--- src/rtl/pipe_ctrl_pkg.sv ---
// Shared types and constants for the pipeline controller.
//  state_t   : debug FSM state (run / halted / single step)
//  stage_e   : pipeline register indices, PC is register 0
//  ZERO_REG  : hard-wired zero register, never a hazard source
//  load_use(): load-use hazard between the EX load and the ID operands
package pipe_ctrl_pkg;

  typedef enum logic [1:0] {
    ST_RUN    = 2'd0,
    ST_HALTED = 2'd1,
    ST_STEP   = 2'd2
  } state_t;

  typedef enum int {
    STG_PC     = 0,
    STG_IF_ID  = 1,
    STG_ID_EX  = 2,
    STG_EX_MEM = 3,
    STG_MEM_WB = 4
  } stage_e;

  localparam int              REG_AW   = 5;
  localparam logic [REG_AW-1:0] ZERO_REG = '0;

  function automatic logic load_use(input logic              ld,
                                    input logic [REG_AW-1:0] wreg,
                                    input logic [REG_AW-1:0] rs1,
                                    input logic [REG_AW-1:0] rs2,
                                    input logic              use1,
                                    input logic              use2);
    return ld && (wreg != ZERO_REG) &&
           ((use1 && (rs1 == wreg)) || (use2 && (rs2 == wreg)));
  endfunction

endpackage

--- src/rtl/pipe_ctrl_if.sv ---
// Pipeline-control bundle between the core (master) and pipe_ctrl (slave).
//  master: drives stall/hazard/branch/debug requests, receives hold/flush.
//  slave : the controller; receives requests, drives hold/flush/status/counters.
interface pipe_ctrl_if #(
  parameter int NUM_STAGES = 5,
  parameter int CNT_W      = 32
) ();

  logic [NUM_STAGES-1:0]             stallreq_i;
  logic                              ex_load_i;
  logic [pipe_ctrl_pkg::REG_AW-1:0]  ex_wreg_addr_i;
  logic [pipe_ctrl_pkg::REG_AW-1:0]  id_rs1_addr_i;
  logic [pipe_ctrl_pkg::REG_AW-1:0]  id_rs2_addr_i;
  logic                              id_rs1_use_i;
  logic                              id_rs2_use_i;
  logic                              branch_i;
  logic                              halt_i;
  logic                              enter_i;

  logic [NUM_STAGES-1:0]             hold_o;
  logic [NUM_STAGES-1:0]             flush_o;
  logic                              branch_o;
  logic                              halted_o;
  logic [CNT_W-1:0]                  cycle_cnt_o;
  logic [CNT_W-1:0]                  stall_cnt_o;

  modport master (
    output stallreq_i, ex_load_i, ex_wreg_addr_i, id_rs1_addr_i, id_rs2_addr_i,
           id_rs1_use_i, id_rs2_use_i, branch_i, halt_i, enter_i,
    input  hold_o, flush_o, branch_o, halted_o, cycle_cnt_o, stall_cnt_o
  );

  modport slave (
    input  stallreq_i, ex_load_i, ex_wreg_addr_i, id_rs1_addr_i, id_rs2_addr_i,
           id_rs1_use_i, id_rs2_use_i, branch_i, halt_i, enter_i,
    output hold_o, flush_o, branch_o, halted_o, cycle_cnt_o, stall_cnt_o
  );

endinterface

--- src/rtl/pipe_ctrl_pulse_sync.sv ---
// Optional 2-FF synchroniser followed by a rising-edge detector.
//  clk, rst : clock, async active-high reset
//  d        : level input (asynchronous when SYNC!=0)
//  pulse    : one-cycle pulse per rising edge of d
module pipe_ctrl_pulse_sync #(
  parameter int SYNC = 1
) (
  input  logic clk,
  input  logic rst,
  input  logic d,
  output logic pulse
);

  logic d_s, d_q;

  generate
    if (SYNC != 0) begin : g_sync
      logic [1:0] sync_q;
      always_ff @(posedge clk or posedge rst)
        if (rst) sync_q <= '0;
        else     sync_q <= {sync_q[0], d};
      assign d_s = sync_q[1];
    end else begin : g_bypass
      assign d_s = d;
    end
  endgenerate

  always_ff @(posedge clk or posedge rst)
    if (rst) d_q <= 1'b0;
    else     d_q <= d_s;

  assign pulse = d_s & ~d_q;

endmodule

--- src/rtl/pipe_ctrl.sv ---
// Pipeline controller: merges stage stall requests, load-use detection,
// branch flush and run/halt/single-step debug into per-register hold/flush.
//  clk, rst : core clock, async active-high reset
//  bus      : pipe_ctrl_if.slave
//    in : stallreq_i, ex_load_i, ex_wreg_addr_i, id_rs{1,2}_addr_i,
//         id_rs{1,2}_use_i, branch_i, halt_i, enter_i (step button)
//    out: hold_o, flush_o, branch_o (combinational), halted_o,
//         cycle_cnt_o, stall_cnt_o (registered, wrap around)
module pipe_ctrl import pipe_ctrl_pkg::*; #(
  parameter int NUM_STAGES = 5,
  parameter int LU_IDX     = int'(STG_IF_ID),
  parameter int BR_IDX     = int'(STG_IF_ID),
  parameter int CNT_W      = 32,
  parameter int ENTER_SYNC = 1
) (
  input  logic         clk,
  input  logic         rst,
  pipe_ctrl_if.slave   bus
);

  state_t                state_q, state_d;
  logic                  lu, step_p, freeze, branch, any_req;
  logic [NUM_STAGES-1:0] ext_req, req, hold, flush;
  logic [CNT_W-1:0]      cycle_cnt_q, stall_cnt_q;
  int                    k;

  pipe_ctrl_pulse_sync #(.SYNC(ENTER_SYNC)) u_enter (
    .clk   (clk),
    .rst   (rst),
    .d     (bus.enter_i),
    .pulse (step_p)
  );

  assign lu = load_use(bus.ex_load_i, bus.ex_wreg_addr_i, bus.id_rs1_addr_i,
                       bus.id_rs2_addr_i, bus.id_rs1_use_i, bus.id_rs2_use_i);

  // STEP never freezes: the FSM leaves STEP on the cycle the PC advances.
  assign freeze = (state_q == ST_HALTED);

  always_comb begin
    ext_req         = bus.stallreq_i;
    ext_req[LU_IDX] = ext_req[LU_IDX] | lu;
    req             = ext_req;
    req[STG_PC]     = req[STG_PC] | freeze;
  end

  // k = highest requesting register: everything at or below it holds,
  // the register right after it takes a bubble.
  always_comb begin
    any_req = 1'b0;
    k       = 0;
    for (int i = 0; i < NUM_STAGES; i++)
      if (req[i]) begin
        any_req = 1'b1;
        k       = i;
      end
    hold  = '0;
    flush = '0;
    for (int i = 0; i < NUM_STAGES; i++) begin
      hold[i]  = any_req && (i <= k);
      flush[i] = any_req && (i == k + 1);
    end
    // A held ID re-executes the branch later, so the jump is suppressed now.
    branch        = bus.branch_i & ~hold[BR_IDX];
    flush[BR_IDX] = flush[BR_IDX] | branch;
    if (rst) begin
      hold   = '0;
      flush  = '0;
      branch = 1'b0;
    end
  end

  assign bus.hold_o   = hold;
  assign bus.flush_o  = flush;
  assign bus.branch_o = branch;

  always_ff @(posedge clk or posedge rst)
    if (rst) state_q <= ST_RUN;
    else     state_q <= state_d;

  always_comb begin
    state_d = state_q;
    case (state_q)
      ST_RUN:    if (bus.halt_i) state_d = ST_HALTED;
      ST_HALTED: if (!bus.halt_i)     state_d = ST_RUN;
                 else if (step_p)     state_d = ST_STEP;
      // Stay in STEP while another request still holds the PC so the step
      // is not lost; extra step pulses here are ignored.
      ST_STEP:   if (!bus.halt_i)     state_d = ST_RUN;
                 else if (!hold[STG_PC]) state_d = ST_HALTED;
      default:   state_d = ST_RUN;
    endcase
  end

  assign bus.halted_o = (state_q != ST_RUN);

  // Debug freeze is not a stall: only external and load-use requests count.
  always_ff @(posedge clk or posedge rst)
    if (rst) begin
      cycle_cnt_q <= '0;
      stall_cnt_q <= '0;
    end else begin
      cycle_cnt_q <= cycle_cnt_q + CNT_W'(1);
      if (|ext_req) stall_cnt_q <= stall_cnt_q + CNT_W'(1);
    end

  assign bus.cycle_cnt_o = cycle_cnt_q;
  assign bus.stall_cnt_o = stall_cnt_q;

endmodule
--- src/flat_wrapper.sv ---
// flat-port wrapper written by rule: the top's interface ports become plain ports
module pipe_ctrl_flat import pipe_ctrl_pkg::*;
#(
  parameter int NUM_STAGES = 5,
  parameter int LU_IDX     = int'(STG_IF_ID),
  parameter int BR_IDX     = int'(STG_IF_ID),
  parameter int CNT_W      = 32,
  parameter int ENTER_SYNC = 1
)
  (clk, rst, bus_stallreq_i, bus_ex_load_i, bus_ex_wreg_addr_i, bus_id_rs1_addr_i, bus_id_rs2_addr_i, bus_id_rs1_use_i, bus_id_rs2_use_i, bus_branch_i, bus_halt_i, bus_enter_i, bus_hold_o, bus_flush_o, bus_branch_o, bus_halted_o, bus_cycle_cnt_o, bus_stall_cnt_o);
  pipe_ctrl_if #(.NUM_STAGES(NUM_STAGES), .CNT_W(CNT_W)) bus_i ();
  input  logic clk;
  input  logic rst;
  input wire logic [$bits(bus_i.stallreq_i)-1:0] bus_stallreq_i;
  input wire logic [$bits(bus_i.ex_load_i)-1:0] bus_ex_load_i;
  input wire logic [$bits(bus_i.ex_wreg_addr_i)-1:0] bus_ex_wreg_addr_i;
  input wire logic [$bits(bus_i.id_rs1_addr_i)-1:0] bus_id_rs1_addr_i;
  input wire logic [$bits(bus_i.id_rs2_addr_i)-1:0] bus_id_rs2_addr_i;
  input wire logic [$bits(bus_i.id_rs1_use_i)-1:0] bus_id_rs1_use_i;
  input wire logic [$bits(bus_i.id_rs2_use_i)-1:0] bus_id_rs2_use_i;
  input wire logic [$bits(bus_i.branch_i)-1:0] bus_branch_i;
  input wire logic [$bits(bus_i.halt_i)-1:0] bus_halt_i;
  input wire logic [$bits(bus_i.enter_i)-1:0] bus_enter_i;
  output wire logic [$bits(bus_i.hold_o)-1:0] bus_hold_o;
  output wire logic [$bits(bus_i.flush_o)-1:0] bus_flush_o;
  output wire logic [$bits(bus_i.branch_o)-1:0] bus_branch_o;
  output wire logic [$bits(bus_i.halted_o)-1:0] bus_halted_o;
  output wire logic [$bits(bus_i.cycle_cnt_o)-1:0] bus_cycle_cnt_o;
  output wire logic [$bits(bus_i.stall_cnt_o)-1:0] bus_stall_cnt_o;
  assign bus_i.stallreq_i = bus_stallreq_i;
  assign bus_i.ex_load_i = bus_ex_load_i;
  assign bus_i.ex_wreg_addr_i = bus_ex_wreg_addr_i;
  assign bus_i.id_rs1_addr_i = bus_id_rs1_addr_i;
  assign bus_i.id_rs2_addr_i = bus_id_rs2_addr_i;
  assign bus_i.id_rs1_use_i = bus_id_rs1_use_i;
  assign bus_i.id_rs2_use_i = bus_id_rs2_use_i;
  assign bus_i.branch_i = bus_branch_i;
  assign bus_i.halt_i = bus_halt_i;
  assign bus_i.enter_i = bus_enter_i;
  assign bus_hold_o = bus_i.hold_o;
  assign bus_flush_o = bus_i.flush_o;
  assign bus_branch_o = bus_i.branch_o;
  assign bus_halted_o = bus_i.halted_o;
  assign bus_cycle_cnt_o = bus_i.cycle_cnt_o;
  assign bus_stall_cnt_o = bus_i.stall_cnt_o;
  pipe_ctrl #(.NUM_STAGES(NUM_STAGES), .LU_IDX(LU_IDX), .BR_IDX(BR_IDX), .CNT_W(CNT_W), .ENTER_SYNC(ENTER_SYNC)) u_core (.clk(clk), .rst(rst), .bus(bus_i));
endmodule
--- config.mk ---
export PLATFORM = ihp-sg13g2
export DESIGN_NAME = pipe_ctrl_flat
export DESIGN_NICKNAME = d
export VERILOG_FILES = /design/src/rtl/pipe_ctrl_pkg.sv /design/src/rtl/pipe_ctrl_if.sv /design/src/rtl/pipe_ctrl_pulse_sync.sv /design/src/rtl/pipe_ctrl.sv /design/src/flat_wrapper.sv
export SDC_FILE = /design/constraint.sdc
export NUM_CORES = 1
export LEC_CHECK = 0
export BUFFER_PORTS_ARGS = -buffer_cell sg13g2_buf_2
export CORE_MARGIN = 30
export CORE_UTILIZATION = 45
export CTS_BUF_LIST = sg13g2_buf_8
export CTS_CLUSTER_DIAMETER = 30
export CTS_CLUSTER_SIZE = 5
export DETAILED_ROUTE_END_ITERATION = 8
export MAX_ROUTING_LAYER = Metal4
export PLACE_DENSITY = 0.7
export SLEW_MARGIN = 20
export SYNTH_ARGS = -nofsm -noshare
export SYNTH_HDL_FRONTEND = slang
export SYNTH_SLANG_ARGS = --single-unit
--- constraint.sdc ---
create_clock -name clk -period 2.4 [get_ports clk]
set_input_delay 0 -clock clk [delete_from_list [all_inputs] [get_ports clk]]
set_output_delay 0 -clock clk [all_outputs]
set_load 0.02 [all_outputs]
==> results of run 1 <==
critical path, delay by kind of cell, from the launching register on:
kind          cells  cell delay (ns)
xor+xnor          1             0.12
simple gates      6             1.24
flops             1             0.24
final cells by class:
cell class	instances	area share [%]
tie cells	1	0.100
multi-input cells	199	31.4
clock buffers	17	5.54
repair buffers	118	14.6
clock inverters	11	0.827
inverters	11	0.827
flip-flops and latches	69	46.7
power by group through the flow:
stage | clock [uW] | combinational [uW] | sequential, uW
floorplan | 0 | 103 | 1730
global placement | 0 | 237 | 1700
detailed placement | 0 | 242 | 1700
CTS | 872 | 246 | 1680
global route | 917 | 262 | 1690
finish | 848 | 238 | 1680
worst max-delay path by stage:
stage                                           from  slack (ns)                    endpoint
after floorplan                                  rst        0.70           u_core.state_q[0]
after global routing      u_core.bus.stall_cnt_o[11]        0.53  u_core.bus.stall_cnt_o[29]
final                     u_core.bus.stall_cnt_o[11]        0.69  u_core.bus.stall_cnt_o[29]
after detailed placement  u_core.bus.stall_cnt_o[11]        0.69  u_core.bus.stall_cnt_o[29]
after CTS                 u_core.bus.stall_cnt_o[11]        0.68  u_core.bus.stall_cnt_o[24]
after global placement    u_core.bus.stall_cnt_o[11]        0.75  u_core.bus.stall_cnt_o[24]
cell families (layout without fill, tap and decap cells):
logic type / Yosys count / count (layout) / synth area share, %
other cells: 1 / 1 / 0.125
flops: 69 / 69 / 58.1
xor+xnor: 73 / 73 / 18.2
compound gates: 10 / 10 / 1.59
simple gates: 116 / 116 / 19.3
buf+inv: 19 / 157 / 2.74
synthesized netlist by cell type:
cell type	count
a21oi_1	3
a22oi_1	1
and2_1	15
and3_1	6
and4_1	9
and4_2	1
buf_1	4
buf_2	1
buf_4	1
buf_8	2
dfrbpq_1	69
inv_1	11
nand2_1	24
nand2b_1	1
nand3_1	15
nand3b_1	1
nand4_1	16
nor2_1	11
nor2b_1	2
nor3_1	9
nor4_1	2
nor4_2	1
o21ai_1	6
or2_1	2
or4_1	1
tielo	1
xnor2_1	51
xor2_1	22
stage by stage:
step	total power [uW]	worst slack, ns	hold WS (ns)	cell area, um2	std cells
6_report	2770	0.687	0.105	7240	426
4_1_cts	2800	0.676	0.110	7240	426
2_1_floorplan	1830	0.703	0.0322	5820	288
3_3_place_gp	1930	0.749	0.0931	6750	396
3_5_place_dp	1940	0.694	0.0936	6750	396
5_1_grt	2870	0.530	0.121	7240	426
per-layer routing:
metal / GRT usage, % / vias up / wire length [um]
Metal1: - / 1298 / -
Metal2: 15.0 / 1054 / 7370
Metal3: 7.18 / 20 / 4360
Metal4: 0.218 / 0 / 153
Metal5: - / - / 0
registers in the layout, indices dropped and copies added, names as in the netlist:
register / flops
u_core.state_q: 2
u_core.u_enter.d_q: 1
u_core.bus.cycle_cnt_o: 32
u_core.bus.stall_cnt_o: 32
u_core.u_enter.g_sync.sync_q: 2
what timing repair did:
item | CTS | global route
setup endpoints to repair | 0 | 0
hold endpoints to repair | 3 | 0
hold buffers | 2 | 0
==> flow_metrics.env, run 1 <==
export IMPL_cp_max_fo=8
export IMPL_violations="fanout limit"
export IMPL_vdd_ir_drop_max_uv=5900
export IMPL_maxCapViolCount=0
export IMPL_syn_inst=288
export IMPL_grt_start_max_net_pins=17
export IMPL_hold_class="input pin to async pin"
export IMPL_drv_fanout=1
export IMPL_synthTopCellsByArea="dfrbpq_1 (58%), xnor2_1 (13%), xor2_1 (5.5%), nand2_1 (3.0%), nand4_1 (3.0%)"
export IMPL_crit_path_end_kind="register"
export IMPL_drv_slew=0
export IMPL_ff2ff_setup_slack_ns=0.69
export IMPL_reg2reg_depth=7
export IMPL_drive_gt1_share_pct=28.4
export IMPL_gr_total_overflow=0
export IMPL_syn2layout_area_growth_pct=24.4
export IMPL_skew_ns=0.00559
export IMPL_routed_wl_um=11900
export IMPL_max_slew_worst_pin_slew_ns=0.269
export IMPL_cts_made_buffers=17
export IMPL_cts_resized=0
export IMPL_worst_setup_path_start_kind="register"
export IMPL_die_w_um=174
export IMPL_leakage_uw=0.397
export IMPL_path_cells="and3_1 -> and3_1 -> and4_1 -> and4_1 -> and4_1 -> nand4_1 -> xnor2_1"
export IMPL_p_int_uw=2280
export IMPL_synth_area_leader_cell="dfrbpq_1"
export IMPL_clk_pin_slew_worst_paths_ns=0.03
export IMPL_gp_congestion=0.632
export IMPL_r2r_start="u_core.bus.stall_cnt_o[11]"
export IMPL_grt_pass1_vias=2507
export IMPL_setup_viol=0
export IMPL_tns_ns=0
export IMPL_drt_first_pass_iters=4
export IMPL_seq_area_mm2=0.00338
export IMPL_grt_pass1_wl_um=17900
export IMPL_antenna_found_initial=0
export IMPL_cts_buffer_depth=2
export IMPL_ys_seq_elements=69
export IMPL_fin_nets=445
export IMPL_post_cts_setup_buffers=0
export IMPL_root_buffer="buf_8"
export IMPL_min_period_ns=1.71
export IMPL_r2r_end="u_core.bus.stall_cnt_o[29]"
export IMPL_synth_top_area_share_pct=58.1
export IMPL_maxSlewHeadroom_pct=89.3
export IMPL_multi_input_area_mm2=0.00227
export IMPL_final_cell_mix="buf_2 (102), dfrbpq_1 (69), xnor2_1 (51)"
export IMPL_fillers=690
export IMPL_post_drt_wl_per_cell_um=27.9
export IMPL_drcViolationCount=0
export IMPL_nWellTaps=0
export IMPL_pwr_share_seq_pct=60.8
export IMPL_antenna_cells=0
export IMPL_fp_dieH_um=174
export IMPL_crit_top_cell="and4_1"
export IMPL_post_dp_hpwl_um=9620
export IMPL_numClockSinks=69
export IMPL_start_util_pct=45.3
export IMPL_outcome="finished with violations"
export IMPL_via_per_inst=5.57
export IMPL_port_buffers=102
export IMPL_synth_nets=316
export IMPL_utilization_pct=56.4
export IMPL_cp_arrival_ns=1.81
export IMPL_die_area_mm2=0.0302
export IMPL_crit_required_ns=2.50
export IMPL_pwr_share_clk_pct=30.6
export IMPL_h_tree_depth=4
export IMPL_pwr_share_comb_pct=8.6
export IMPL_drt_iter0_markers=94
export IMPL_worstSetupPathType="register to register"
export IMPL_core_rowCount=30
export IMPL_rsz0062_at_grt="no"
export IMPL_crit_path_max_incr_delay_ns=0.29
export IMPL_post_route_period_util_pct=71.4
export IMPL_ys_types=28
export IMPL_ant_nets=0
export IMPL_seq_area_frac_synth_pct=58.1
export IMPL_fmax_mhz=584
export IMPL_syn_avg_cell_area_um2=20.2
export IMPL_p_sw_uw=494
export IMPL_p_sw_share_pct=17.8
export IMPL_synth_area_mm2=0.00582
export IMPL_grt_use_total_pct=7.44
export IMPL_final_hold_viol_count=0
export IMPL_cts_tree="done"
export IMPL_clk_latency_ns=0.22
export IMPL_fp_coreArea_mm2=0.0128
export IMPL_top_level_ports=104
export IMPL_p_per_area_mw_per_mm2=383
export IMPL_cpMaxStageDelayCell="and4_1"
export IMPL_vias=2372
export IMPL_mostFrequentLayoutCell="buf_2"
export IMPL_synth_warnings=1
(Power assumes the default switching activity.)
==> inputs of run 2 (changes only) <==
- clock period: 2.4 -> 1.6 ns (I/O delays scaled with it)
==> flow_metrics.env, run 2 (synthesis gave the netlist of run 1 again) <==
export IMPL_outcome="finished with violations"
export IMPL_violations="fanout limit"
export IMPL_skew_ns=0.00563
export IMPL_maxCapViolCount=0
export IMPL_seq_area_mm2=0.00338
export IMPL_grt_pass1_vias=2538
export IMPL_cpMaxStageDelayCell="and4_2"
export IMPL_grt_pass1_wl_um=18200
export IMPL_maxSlewHeadroom_pct=90.8
export IMPL_antenna_cells=0
export IMPL_die_w_um=174
export IMPL_crit_path_max_incr_delay_ns=0.26
export IMPL_setup_viol=0
export IMPL_cts_made_buffers=17
export IMPL_drt_iter0_markers=102
export IMPL_cts_buffer_depth=2
export IMPL_post_route_period_util_pct=93.5
export IMPL_cts_tree="done"
export IMPL_drcViolationCount=0
export IMPL_post_drt_wl_per_cell_um=26.8
export IMPL_antenna_found_initial=0
export IMPL_via_per_inst=5.43
export IMPL_leakage_uw=0.383
export IMPL_final_cell_mix="buf_2 (102), dfrbpq_1 (69), xnor2_1 (51)"
export IMPL_nWellTaps=0
export IMPL_clk_latency_ns=0.22
export IMPL_grt_start_max_net_pins=17
export IMPL_hold_class="input pin to async pin"
export IMPL_gp_congestion=0.644
export IMPL_post_dp_hpwl_um=9780
export IMPL_numClockSinks=69
export IMPL_multi_input_area_mm2=0.00228
export IMPL_fin_nets=468
export IMPL_ff2ff_setup_slack_ns=0.10
export IMPL_crit_required_ns=1.70
export IMPL_critPathCapture="u_core.bus.stall_cnt_o[27]"
export IMPL_r2r_start="u_core.bus.stall_cnt_o[13]"
export IMPL_syn2layout_area_growth_pct=27.4
export IMPL_crit_path_end_kind="register"
export IMPL_port_buffers=102
export IMPL_root_buffer="buf_8"
export IMPL_min_period_ns=1.50
export IMPL_routed_wl_um=12000
export IMPL_fmax_mhz=669
export IMPL_start_util_pct=45.3
export IMPL_hold_slack_ns=0.0407
export IMPL_vdd_ir_drop_max_uv=17500
export IMPL_startpoint="u_core.bus.stall_cnt_o[13]"
export IMPL_h_tree_depth=4
export IMPL_vias=2438
export IMPL_mostFrequentLayoutCell="buf_2"
export IMPL_drv_fanout=1
export IMPL_gr_total_overflow=0
export IMPL_final_hold_viol_count=0
export IMPL_max_slew_worst_pin_slew_ns=0.231
export IMPL_clk_pin_slew_worst_paths_ns=0.03
export IMPL_rsz0062_at_grt="no"
export IMPL_drive_gt1_share_pct=27.8
export IMPL_cp_max_fo=8
export IMPL_drv_slew=0
export IMPL_cp_arrival_ns=1.59
export IMPL_grt_use_total_pct=7.50
export IMPL_die_area_mm2=0.0302
export IMPL_tns_ns=0
export IMPL_top_level_ports=104
export IMPL_drt_first_pass_iters=4
export IMPL_p_per_area_mw_per_mm2=560
export IMPL_fillers=700
export IMPL_ant_nets=0
export IMPL_worstSetupPathType="register to register"
export IMPL_r2r_end="u_core.bus.stall_cnt_o[27]"
export IMPL_core_rowCount=30
export IMPL_path_cells="and3_1 -> and3_1 -> and4_1 -> and4_1 -> and4_2 -> buf_1 -> nand3_1 -> xnor2_1"
export IMPL_worst_setup_path_start_kind="register"
export IMPL_reg2reg_depth=8
export IMPL_fp_dieH_um=174
export IMPL_fp_coreArea_mm2=0.0128
==> run 2: cell types whose count changed in the layout (fill, tap and decap cells not counted), sizes merged <==
cell and change:
buf +23
==> run 2: layout make-up <==
| class | instances | share of cell area (%) |
|---|---|---|
| Inverter | 11 | 0.832 |
| Tie cell | 1 | 0.0979 |
| Clock buffer | 17 | 5.41 |
| Multi-Input combinational cell | 199 | 30.7 |
| Clock inverter | 11 | 0.807 |
| Timing Repair Buffer | 141 | 16.5 |
| Sequential cell | 69 | 45.6 |
==> run 2: timing repair <==
action                                  in CTS  in global routing
gates resized for setup                      0                  3
hold buffers                                 2                  0
setup buffers                                0                  8
endpoints found under the setup margin       0                 10
hold endpoints to repair                     3                  0
==> run 2: worst max-delay path: cells and delay by family, from the launching register on <==
family	cells	cell delay, ns
simple gates	6	0.98
flops	1	0.18
buf+inv	1	0.10
xor+xnor	1	0.12
==> run 2: how the worst min path moves through the flow <==
stage / endpoint / cells past startpoint / slack (ns)
2_1_floorplan: u_core.u_enter.g_sync.sync_q[0] / 0 / 0.03
3_3_place_gp: u_core.u_enter.g_sync.sync_q[0] / 1 / 0.09
3_5_place_dp: u_core.u_enter.g_sync.sync_q[0] / 1 / 0.09
4_1_cts: u_core.u_enter.g_sync.sync_q[1] / 2 / 0.03
5_1_grt: u_core.u_enter.g_sync.sync_q[1] / 2 / 0.04
6_report: u_core.bus.stall_cnt_o[26] / 2 / 0.04
==> run 2: metal layers <==
| metal | track usage (%) | vias up | wire (um) |
|---|---|---|---|
| Metal3 | 7.13 | 22 | 4390 |
| Metal5 | - | - | 0 |
| Metal1 | - | 1337 | - |
| Metal2 | 15.5 | 1079 | 7450 |
| Metal4 | 0 | 0 | 175 |
==> run 2: per-stage QoR <==
step	cells	power [uW]	setup WS [ns]	instance area, um2	util (%)
after floorplan	288	2740	0.0440	5820	-
after detailed placement	411	2910	0.0101	6860	53.4
after CTS	441	4200	0.00410	7350	57.2
final	449	4150	0.105	7420	57.7
after global placement	411	2910	0.0813	6860	53.4
after global routing	449	4310	0.0239	7420	57.7
==> run 2: where the power goes <==
group / switching, uW / internal, uW / total, uW
combinational: 195 / 162 / 357
sequential: 61.2 / 2470 / 2530
clock: 478 / 792 / 1270
total: 735 / 3420 / 4150
==> inputs of run 3 (changes only) <==
==> constraint.sdc (replaced) <==
create_clock -name clk -period 1.6 [get_ports clk]
set_input_delay 0.32 -clock clk [delete_from_list [all_inputs] [get_ports clk]]
set_output_delay 0.32 -clock clk [all_outputs]
set_load 0.02 [all_outputs]
==> flow_metrics.env, run 3 (synthesis gave the netlist of run 1 again) <==
export IMPL_outcome="finished with violations"
export IMPL_violations="fanout limit"
export IMPL_leakage_uw=0.378
export IMPL_crit_path_max_incr_delay_ns=0.28
export IMPL_nWellTaps=0
export IMPL_mostFrequentLayoutCell="buf_2"
export IMPL_p_per_area_mw_per_mm2=555
export IMPL_min_period_ns=1.55
export IMPL_cp_arrival_ns=1.65
export IMPL_core_rowCount=30
export IMPL_top_level_ports=104
export IMPL_worst_setup_path_start_kind="input pin"
export IMPL_wl_metal2_um=7580
export IMPL_max_slew_worst_pin_slew_ns=0.228
export IMPL_cts_made_buffers=17
export IMPL_skew_ns=0.00508
export IMPL_crit_path_end_kind="register"
export IMPL_fp_coreArea_mm2=0.0128
export IMPL_cts_buffer_depth=2
export IMPL_h_tree_depth=4
export IMPL_die_w_um=174
export IMPL_path_cells="buf_2 -> xor2_1 -> nor4_2 -> a22oi_1 -> buf_1 -> buf_1 -> o21ai_1 -> and4_2 -> nand4_1 -> xnor2_1"
export IMPL_numClockSinks=69
export IMPL_crit_required_ns=1.70
export IMPL_drv_slew=0
export IMPL_drcViolationCount=0
export IMPL_clk_pin_slew_worst_paths_ns=0.03
export IMPL_crit_top_cell="buf_1"
export IMPL_drt_first_pass_iters=4
export IMPL_gp_congestion=0.637
export IMPL_drive_gt1_share_pct=30.3
export IMPL_dr_wl_metal4_um=289
export IMPL_cts_tree="done"
export IMPL_die_area_mm2=0.0302
export IMPL_maxCapViolCount=0
export IMPL_antenna_cells=0
export IMPL_p_sw_share_pct=17.7
export IMPL_maxSlewHeadroom_pct=90.9
export IMPL_p_int_uw=3420
export IMPL_start_util_pct=45.3
export IMPL_grt_start_max_net_pins=17
export IMPL_root_buffer="buf_8"
export IMPL_vias=2430
export IMPL_gr_total_overflow=0
export IMPL_fmax_mhz=645
export IMPL_syn2layout_area_growth_pct=28.7
export IMPL_pwr_share_seq_pct=60.8
export IMPL_dp_cells=416
export IMPL_drv_fanout=1
export IMPL_cp_num_buf_inv=3
export IMPL_worstSetupPathType="input pin to register"
export IMPL_grt_pass1_vias=2589
export IMPL_antenna_found_initial=0
export IMPL_fp_dieH_um=174
export IMPL_port_buffers=102
export IMPL_vdd_ir_drop_max_uv=22000
export IMPL_total_power_uw=4160
export IMPL_cpMaxStageDelayCell="and4_2"
export IMPL_clk_latency_ns=0.22
export IMPL_pwr_share_comb_pct=8.9
export IMPL_fin_nets=471
export IMPL_drt_iter0_markers=91
export IMPL_ant_nets=0
export IMPL_routed_wl_um=12100
export IMPL_final_hold_viol_count=0
export IMPL_post_drt_wl_per_cell_um=26.7
export IMPL_dr_wl_metal3_um=4220
export IMPL_grt_use_total_pct=7.43
export IMPL_fillers=695
export IMPL_grt_pass1_wl_um=18000
export IMPL_post_dp_hpwl_um=9770
export IMPL_ff2ff_setup_slack_ns=0.07
export IMPL_setup_viol=0
export IMPL_via_per_inst=5.38
export IMPL_final_cell_mix="buf_2 (105), dfrbpq_1 (69), xnor2_1 (51)"
export IMPL_hold_class="input pin to register"
export IMPL_post_route_period_util_pct=96.9
export IMPL_p_sw_uw=737
export IMPL_stdcell_count=452
export IMPL_pwr_share_clk_pct=30.3
export IMPL_cp_max_fo=8
export IMPL_cp_top_family="simple AND/OR/NAND/NOR gates"
run 3: cell count changes in the layout (fill, tap and decap cells not counted), sizes merged:
| cell | before | now |
|---|---|---|
| buf | 156 | 161 |
| dlygate4sd3 | 2 | 0 |
run 3: cell type report:
class | count | area, um2 | share of cell area, %
timing repair buffer | 144 | 1260 | 16.8
clock buffer | 17 | 401 | 5.35
clock inverter | 11 | 59.9 | 0.799
tie | 1 | 7.26 | 0.0969
multi-input combinational | 199 | 2320 | 31.0
inverter | 11 | 65.3 | 0.872
sequential | 69 | 3380 | 45.1
run 3: final timing paths:
check / endpoint / start / cells after the start
max in group asynchronous: u_core.bus.cycle_cnt_o[5] / rst / 5
max reg2reg: u_core.bus.stall_cnt_o[28] / u_core.bus.stall_cnt_o[13] / 7
min in group asynchronous: u_core.bus.stall_cnt_o[27] / rst / 2
min: u_core.u_enter.g_sync.sync_q[0] / bus_enter_i / 1
max: u_core.bus.stall_cnt_o[28] / bus_ex_wreg_addr_i[0] / 10
min reg2reg: u_core.u_enter.g_sync.sync_q[1] / u_core.u_enter.g_sync.sync_q[0] / 0
run 3: worst register-to-register path, delay by kind of cell, from the launching register on:
| family | cells | stage delay [ns] |
|---|---|---|
| XOR/XNOR | 1 | 0.14 |
| flip-flops | 1 | 0.18 |
| AND/OR/NAND/NOR | 6 | 1.09 |
run 3: power by group through the flow:
stage | sequential, uW | clock [uW] | combinational (uW)
global placement | 2550 | 0 | 368
detailed placement | 2550 | 0 | 376
finish | 2530 | 1260 | 370
global route | 2540 | 1360 | 409
floorplan | 2590 | 0 | 156
CTS | 2530 | 1300 | 377
run 3: metal layers:
| metal | share of wire [%] | GRT usage (%) | vias up |
|---|---|---|---|
| Metal5 | 0 | - | - |
| Metal4 | 2.4 | 0.306 | 0 |
| Metal1 | - | - | 1344 |
| Metal2 | 63 | 15.2 | 1059 |
| Metal3 | 35 | 6.91 | 27 |
run 3: metrics by stage:
| step | TNS, ns | instance area (um2) | hold slack, ns | util (%) | setup WS (ns) |
|---|---|---|---|---|---|
| floorplan | 0 | 5830 | 0.184 | - | 0.0440 |
| global placement | -0.202 | 6930 | 0.187 | 53.9 | -0.0571 |
| detailed placement | -1.24 | 6930 | 0.191 | 53.9 | -0.133 |
| CTS | 0 | 7400 | 0.173 | 57.6 | 0.0111 |
| global route | -0.0501 | 7490 | 0.164 | 58.3 | -0.0160 |
| finish | 0 | 7490 | 0.185 | 58.3 | 0.0503 |
run 3: timing repair:
item / in CTS / in global routing
pin swaps: 3 / 6
hold buffers: 0 / 0
gates resized for setup: 1 / 9
setup buffers: 1 / 7
endpoints found under the setup margin: 7 / 11
cloned: 0 / 0
